==> src/rtl/cn_u.sv <==
// cn_u: check-node update/compress unit (writer side of the compressed CN store).
// Consumes one row of v2c messages serially, one column per accepted beat.
// Ports:
//   i_clk, i_rst_n       clock, synchronous active-low reset
//   i_v2c                v2c message, two's complement, MSG_WIDTH bits
//   i_v2c_vld            message valid, accepted every cycle it is high
//   i_row_start          qualifies first message of a row
//   i_row_last           qualifies last message of a row
//   o_sign_vld           per-message sign write strobe (1 cycle after the beat)
//   o_v2c_sign           sign of the accepted message
//   o_sign_col           column of that message within the row
//   o_row_vld            one-cycle pulse: row results valid
//   o_v2c_abs_0/_1       smallest / second-smallest magnitude in the row
//   o_idx_0              column of the smallest magnitude
//   o_v2c_sign_tot       XOR of all signs in the row
module cn_u #(
  parameter int MSG_WIDTH   = 6,
  parameter int COL_CNT_WID = 4,
  localparam int ABS_WID    = MSG_WIDTH - 1
) (
  input  logic                   i_clk,
  input  logic                   i_rst_n,
  input  logic [MSG_WIDTH-1:0]   i_v2c,
  input  logic                   i_v2c_vld,
  input  logic                   i_row_start,
  input  logic                   i_row_last,
  output logic                   o_sign_vld,
  output logic                   o_v2c_sign,
  output logic [COL_CNT_WID-1:0] o_sign_col,
  output logic                   o_row_vld,
  output logic [ABS_WID-1:0]     o_v2c_abs_0,
  output logic [ABS_WID-1:0]     o_v2c_abs_1,
  output logic [COL_CNT_WID-1:0] o_idx_0,
  output logic                   o_v2c_sign_tot
);

  typedef enum logic {IDLE, ACC} state_t;

  state_t state_q, state_d;

  logic [COL_CNT_WID-1:0] cnt_q, cnt_d;
  logic [ABS_WID-1:0]     min0_q, min0_d, min1_q, min1_d;
  logic [COL_CNT_WID-1:0] idx_q, idx_d;
  logic                   stot_q, stot_d;

  logic                   sign;
  logic [ABS_WID-1:0]     abs_v, neg_low;
  logic                   accept, close;
  logic [COL_CNT_WID-1:0] col;

  // Magnitude; the most negative code has no positive twin and saturates.
  always_comb begin
    sign    = i_v2c[MSG_WIDTH-1];
    neg_low = ~i_v2c[ABS_WID-1:0] + 1'b1;
    if (!sign)                        abs_v = i_v2c[ABS_WID-1:0];
    else if (i_v2c[ABS_WID-1:0] == '0) abs_v = '1;
    else                              abs_v = neg_low;
  end

  // State register
  always_ff @(posedge i_clk) begin
    if (!i_rst_n) state_q <= IDLE;
    else          state_q <= state_d;
  end

  // Next state: a start beat opens a row from any state; a last beat closes it.
  always_comb begin
    state_d = state_q;
    accept  = i_v2c_vld && (i_row_start || (state_q == ACC));
    if (accept) state_d = i_row_last ? IDLE : ACC;
  end

  // Accumulator next values for the current beat
  always_comb begin
    close  = accept && i_row_last;
    col    = i_row_start ? '0 : cnt_q;
    cnt_d  = cnt_q;
    min0_d = min0_q;
    min1_d = min1_q;
    idx_d  = idx_q;
    stot_d = stot_q;
    if (i_row_start) begin
      cnt_d  = {{(COL_CNT_WID-1){1'b0}}, 1'b1};
      min0_d = abs_v;
      min1_d = '1;
      idx_d  = '0;
      stot_d = sign;
    end else begin
      if (cnt_q != '1) cnt_d = cnt_q + 1'b1;
      if (abs_v < min0_q) begin
        min1_d = min0_q;
        min0_d = abs_v;
        idx_d  = col;
      end else if (abs_v < min1_q) begin
        min1_d = abs_v;
      end
      stot_d = stot_q ^ sign;
    end
  end

  always_ff @(posedge i_clk) begin
    if (!i_rst_n) begin
      cnt_q          <= '0;
      min0_q         <= '0;
      min1_q         <= '0;
      idx_q          <= '0;
      stot_q         <= 1'b0;
      o_sign_vld     <= 1'b0;
      o_v2c_sign     <= 1'b0;
      o_sign_col     <= '0;
      o_row_vld      <= 1'b0;
      o_v2c_abs_0    <= '0;
      o_v2c_abs_1    <= '0;
      o_idx_0        <= '0;
      o_v2c_sign_tot <= 1'b0;
    end else begin
      o_sign_vld <= accept;
      o_row_vld  <= close;
      if (accept) begin
        cnt_q      <= cnt_d;
        min0_q     <= min0_d;
        min1_q     <= min1_d;
        idx_q      <= idx_d;
        stot_q     <= stot_d;
        o_v2c_sign <= sign;
        o_sign_col <= col;
      end
      // Results are published straight from the next values so the last beat is included.
      if (close) begin
        o_v2c_abs_0    <= min0_d;
        o_v2c_abs_1    <= min1_d;
        o_idx_0        <= idx_d;
        o_v2c_sign_tot <= stot_d;
      end
    end
  end

endmodule

==> config.mk <==
export PLATFORM = ihp-sg13g2
export DESIGN_NAME = cn_u
export DESIGN_NICKNAME = d
export VERILOG_FILES = /design/src/rtl/cn_u.sv
export SDC_FILE = /design/constraint.sdc
export NUM_CORES = 1
export LEC_CHECK = 0
export BUFFER_PORTS_ARGS = -buffer_cell sg13g2_buf_1
export CAP_MARGIN = 20
export CORE_ASPECT_RATIO = 0.6
export CORE_MARGIN = 35
export CORE_UTILIZATION = 35
export DETAILED_ROUTE_END_ITERATION = 8
export HOLD_SLACK_MARGIN = 0.15
export SYNTH_ARGS = -nofsm -noshare
export SYNTH_HDL_FRONTEND = slang
export SYNTH_SLANG_ARGS = --single-unit
==> constraint.sdc <==
create_clock -name i_clk -period 1.5 [get_ports i_clk]
set_clock_uncertainty 0.1 [all_clocks]
set_input_delay 0.075 -clock i_clk [delete_from_list [all_inputs] [get_ports i_clk]]
set_output_delay 0.075 -clock i_clk [all_outputs]
set_load 0.02 [all_outputs]
==> results.tsv, run 1 <==
metric	value	unit
crit_arrival	1.58	ns
layout_setup_ws	-0.157	ns
ant_nets	0	
worstSetupPathType	flop to flop	
syn_area_per_cell	15.2	sq um
nets	457	
fanout_violations	0	
p_total	2.69	mW
drv_slew	0	
ys_ff_latch	42	
min_period_over_period	110	%
clockBufferDepth	2	
grt.busiest_layer	Metal2	
io_pins	33	
htreeDepth	3	
clock_sinks	42	
die-height	157	um
hold_viol_final	0	
place.gp.congestion	0.486	
area_growth	32.1	%
vias_per_cell	5.55	
die_w	215	um
drt_wl_total	10400	um
cp.required	1.42	ns
comb_power_share	13.2	%
core_area	12100	sq um
p_int	2.17	mW
pwr-share-clk	27.9	%
first_pass_iters	4	
powerDensity	460	nW/um^2
first_global_vias	2598	
place_ws	-0.231	ns
insertion_delay	0.17	ns
wire_per_inst	23.0	um
antenna_found_initial	0	
rows	22	
startpoint_type	flop	
p_seq_share	59.0	%
fin_util	48.6	%
max_clock_freq	0.604	GHz
drc	0	
final_common_cell	buf_1	
use_metal2	8.98	%
cts-root-buf	buf_8	
violations	negative setup slack	
grtUsagemetal4	0	%
die_area	33900	sq um
start_util	36.8	%
dp_hpwl	8210	um
yosysSeqAreaShare	46.4	%
fin_tns_setup	-2.27	ns
tap_cells	0	
metal3_usage	7.55	%
power.switching	0.526	mW
rsz0062_at_grt	true	
grt_overflow_total	0	
ir_worst_vdd	4870	uV
worstMarginPinSlew	0.325	ns
synth_cells	292	
synth_area	4440	sq um
yosysWarningCount	1	
via_count	2496	
min_path_type	flop to flop	
status	complete, but fails checks	
relSlewSlack	87.0	%
clkTransAtPathRegs	0.03	ns
setup_viol	25	
p_sw_share	19.5	%
cts_made_buffers	9	
num_antenna_cells	0	
grt_util_all_layers	4.10	%
numPortBuffers	32	
fill_cells	729	
grt_max_degree	9	
grt_pass1_wl	16000	um
synth_cell_type_count	29	
period_needed	1.66	ns
cp-end-kind	flop	
max-cap-violations	0	
synthFlopType	dfrbpq_1	
p_leak	414	nW
path_max_fanout	4	
drive_gt1_share	10.2	%
first_iter_violations	128	
final_cell_mix	buf_1, tiehi, o21ai_1, dfrbpq_1	
cts_tree	built	
-- per-stage QoR --
stage | hold WS [ns] | cell area [sq um] | instances
after global routing | 0.206 | 5860 | 450
after detailed placement | 0.185 | 5320 | 417
after CTS | 0.192 | 5750 | 445
after global placement | 0.177 | 5320 | 417
final | 0.186 | 5860 | 450
after floorplan | 0.0660 | 4770 | 333
-- critical path, cell delays in order, from the launching register on --
cell      delay [ns]
dfrbpq_2        0.21
nor2b_1         0.04
o21ai_1         0.10
buf_1           0.11
a21oi_2         0.09
o21ai_1         0.18
buf_1           0.12
a21o_1          0.14
nand2_2         0.11
mux2_1          0.16
a221oi_1        0.14
-- sequential cells by signal, summed over array words and instances, names as in the netlist --
signal and count:
min0_q 5, min1_q 5, o_v2c_abs_0 5, o_v2c_abs_1 5, cnt_q 4, idx_q 4, o_idx_0 4, o_sign_col 4
o_row_vld 1, o_sign_vld 1, o_v2c_sign 1, o_v2c_sign_tot 1, state_q 1, stot_q 1
-- final timing paths --
| path | to | slack (ns) | from | cells past startpoint |
|---|---|---|---|---|
| setup / recovery | min1_q[1] | -0.16 | min0_q[1] | 10 |
| hold reg to reg | o_idx_0[0] | 0.19 | o_idx_0[0] | 2 |
| hold / removal | o_idx_0[0] | 0.19 | o_idx_0[0] | 2 |
| setup reg to reg | min1_q[1] | -0.16 | min0_q[1] | 10 |
-- cells in the mapped netlist (5+ instances only) --
library cell	instances	area, sq um
a21oi_1	42	381
dfrbpq_1	42	2060
o21ai_1	41	372
inv_1	22	120
nor2_1	22	160
nand2_1	16	116
nor3_1	13	118
buf_1	12	87.1
nand3_1	12	109
a221oi_1	10	145
mux2_1	9	163
or2_1	8	72.6
a22oi_1	6	65.1
buf_4	5	72.6
nor2b_1	5	45.4
-- cell type report --
| type | count | area [sq um] | share of cell area (%) |
|---|---|---|---|
| clock buffer | 9 | 212 | 3.62 |
| clock inverter | 6 | 32.7 | 0.557 |
| inverter | 22 | 120 | 2.04 |
| multi-input combinational | 208 | 2130 | 36.3 |
| sequential | 42 | 2060 | 35.1 |
| tie | 42 | 305 | 5.20 |
| timing repair buffer | 121 | 1010 | 17.2 |
-- cell families (layout without fill, tap and decap cells) --
group | Yosys count | after routing | synth area share (%)
buf+inv | 41 | 158 | 7.36
flops | 42 | 42 | 46.4
compound gates | 105 | 105 | 23.5
xor+xnor | 1 | 1 | 0.327
other cells | 1 | 42 | 0.164
simple gates | 92 | 92 | 18.2
mux | 10 | 10 | 4.13
-- power groups by stage --
stage,logic [mW],clock network (mW),registers (mW)
after floorplan,0.197,0,1.61
after global placement,0.305,0,1.60
after detailed placement,0.311,0,1.60
after CTS,0.336,0.769,1.59
after global routing,0.391,0.813,1.59
final,0.355,0.751,1.59
-- what timing repair did --
item,in CTS,in global routing
endpoints found under the hold margin,12,0
pin swaps,5,17
gates resized for setup,5,15
setup buffers,8,6
setup endpoints to repair,22,26
hold buffers,5,0
-- per-layer routing --
layer	up-vias	wire length, um
Metal5	-	32
Metal4	3	295
Metal3	62	5130
Metal2	1099	4910
Metal1	1332	-
Note: power is estimated with default switching activity, not from simulation.
==> run 2: changes to the inputs <==
--- a/config.mk
+++ b/config.mk
@@ -7,7 +7,6 @@
 export LEC_CHECK = 0
 export BUFFER_PORTS_ARGS = -buffer_cell sg13g2_buf_1
 export CAP_MARGIN = 20
-export CORE_ASPECT_RATIO = 0.6
 export CORE_MARGIN = 35
 export CORE_UTILIZATION = 35
 export DETAILED_ROUTE_END_ITERATION = 8
==> results.tsv, run 2 (synthesized netlist as in run 1, its figures left out) <==
metric	value	unit
core_area	12300	sq um
wire_per_inst	21.7	um
power.switching	0.491	mW
min_period_over_period	103	%
p_sw_share	20.0	%
crit_top_cell	a221oi_1	
p_leak	426	nW
insertion_delay	0.23	ns
rsz0062_at_grt	true	
p_int	1.96	mW
powerDensity	414	nW/um^2
relSlewSlack	88.7	%
ant_nets	0	
clock_sinks	42	
rows	29	
drt_wl_total	9720	um
comb_power_share	14.9	%
first_iter_violations	83	
max_clock_freq	0.650	GHz
crit_arrival	1.52	ns
placed_area	5380	sq um
p_seq_share	64.6	%
drv_slew	0	
tap_cells	0	
setup_viol	5	
rr_worst_depth	9	
fin_util	48.0	%
dp_hpwl	7650	um
start_util	36.0	%
max-cap-violations	0	
cp.required	1.48	ns
grt_util_all_layers	3.99	%
numPortBuffers	32	
fill_cells	750	
cpPeakStageDelay	0.21	ns
regArea	2060	sq um
grt_overflow_total	0	
die_w	183	um
nets	455	
final_common_cell	buf_1	
first_pass_iters	4	
pwr-share-clk	20.4	%
cp-end-kind	flop	
clockBufferDepth	2	
grt.busiest_layer	Metal2	
grtUsagemetal4	0.0520	%
path_max_fanout	3	
drc	0	
io_pins	33	
hold_depth	2	
die_area	33300	sq um
clkTransAtPathRegs	0.05	ns
status	complete, but fails checks	
violations	negative setup slack	
final_cell_mix	buf_1, tiehi, o21ai_1	
cts-root-buf	buf_4	
fanout_violations	0	
die-height	183	um
hold_slack	0.193	ns
hold_viol_final	0	
min_path_type	flop to flop	
cts_made_buffers	9	
grt_pass1_wl	15600	um
num_antenna_cells	0	
layout_setup_ws	-0.0380	ns
worstMarginPinSlew	0.283	ns
drive_gt1_share	12.7	%
metal3_usage	6.19	%
first_global_vias	2489	
cpMaxStageDelayCell	dfrbpq_2	
p_total	2.45	mW
vias_per_cell	5.60	
multi_input_area	2150	sq um
startpoint_type	flop	
area_growth	33.3	%
cts_tree	built	
place.gp.congestion	0.467	
ir_worst_vdd	4810	uV
grt_max_degree	9	
period_needed	1.54	ns
finalInstanceArea	5910	sq um
worstSetupPathType	flop to flop	
cp_cell_sequence	nor2b_2, nor3_2, or3_1, a221oi_1, a221oi_1, buf_2, mux2_1, mux2_1, a221oi_1	
via_count	2509	
htreeDepth	3	
antenna_found_initial	0	
use_metal2	10.1	%
-- run 2: changes by cell type in the layout (fill, tap and decap cells not counted), sizes merged --
| cell | previous run | this run |
|---|---|---|
| dlygate4sd3 | 5 | 8 |
| dlygate4sd2 | 0 | 1 |
| buf | 125 | 119 |
-- run 2: per-layer routing --
| metal | wire length [um] | vias up | part of all wire, % |
|---|---|---|---|
| Metal5 | 0 | - | 0 |
| Metal4 | 431 | 0 | 4.4 |
| Metal3 | 4200 | 80 | 43 |
| Metal2 | 5100 | 1098 | 52 |
| Metal1 | - | 1331 | - |
-- run 2: metrics by stage --
step           setup WS (ns)  cells  TNS [ns]
2_1_floorplan        -0.0797    333    -0.284
3_3_place_gp         -0.0926    413     -1.82
3_5_place_dp          -0.158    413     -2.55
4_1_cts              0.00998    440         0
5_1_grt               -0.125    448     -1.73
6_report             -0.0380    448   -0.0912
-- run 2: power by group through the flow --
stage | sequential, mW | combinational, mW | clock [mW]
5_1_grt | 1.59 | 0.406 | 0.564
6_report | 1.58 | 0.366 | 0.500
3_5_place_dp | 1.60 | 0.319 | 0
3_3_place_gp | 1.60 | 0.315 | 0
4_1_cts | 1.58 | 0.341 | 0.518
2_1_floorplan | 1.61 | 0.197 | 0
-- run 2: final timing paths --
| check | from | endpoint | slack (ns) |
|---|---|---|---|
| min reg2reg | o_idx_0[0] | o_idx_0[0] | 0.19 |
| max | min1_q[1] | min1_q[2] | -0.04 |
| max reg2reg | min1_q[1] | min1_q[2] | -0.04 |
| min | o_idx_0[0] | o_idx_0[0] | 0.19 |
-- run 2: critical path: cells and delay by family (launching register included) --
kind                   cells  cell delay (ns)
AOI/OAI and AO/OA          3             0.43
and+or+nand+nor            3             0.26
DFF                        1             0.21
buffers and inverters      1             0.12
muxes                      2             0.26
-- run 2: cell type report --
class,instances,share of cell area (%)
multi-input combinational,208,36.3
inverter,22,2.21
sequential,42,34.8
timing repair buffer,119,18.7
tie,42,5.15
clock buffer,9,2.21
clock inverter,6,0.552
-- run 2: timing repair --
action | CTS | global route
resized for setup | 7 | 25
hold buffers | 8 | 1
pin swaps | 8 | 25
endpoints found under the hold margin | 10 | 1
setup endpoints to repair | 14 | 28
setup buffers | 4 | 9
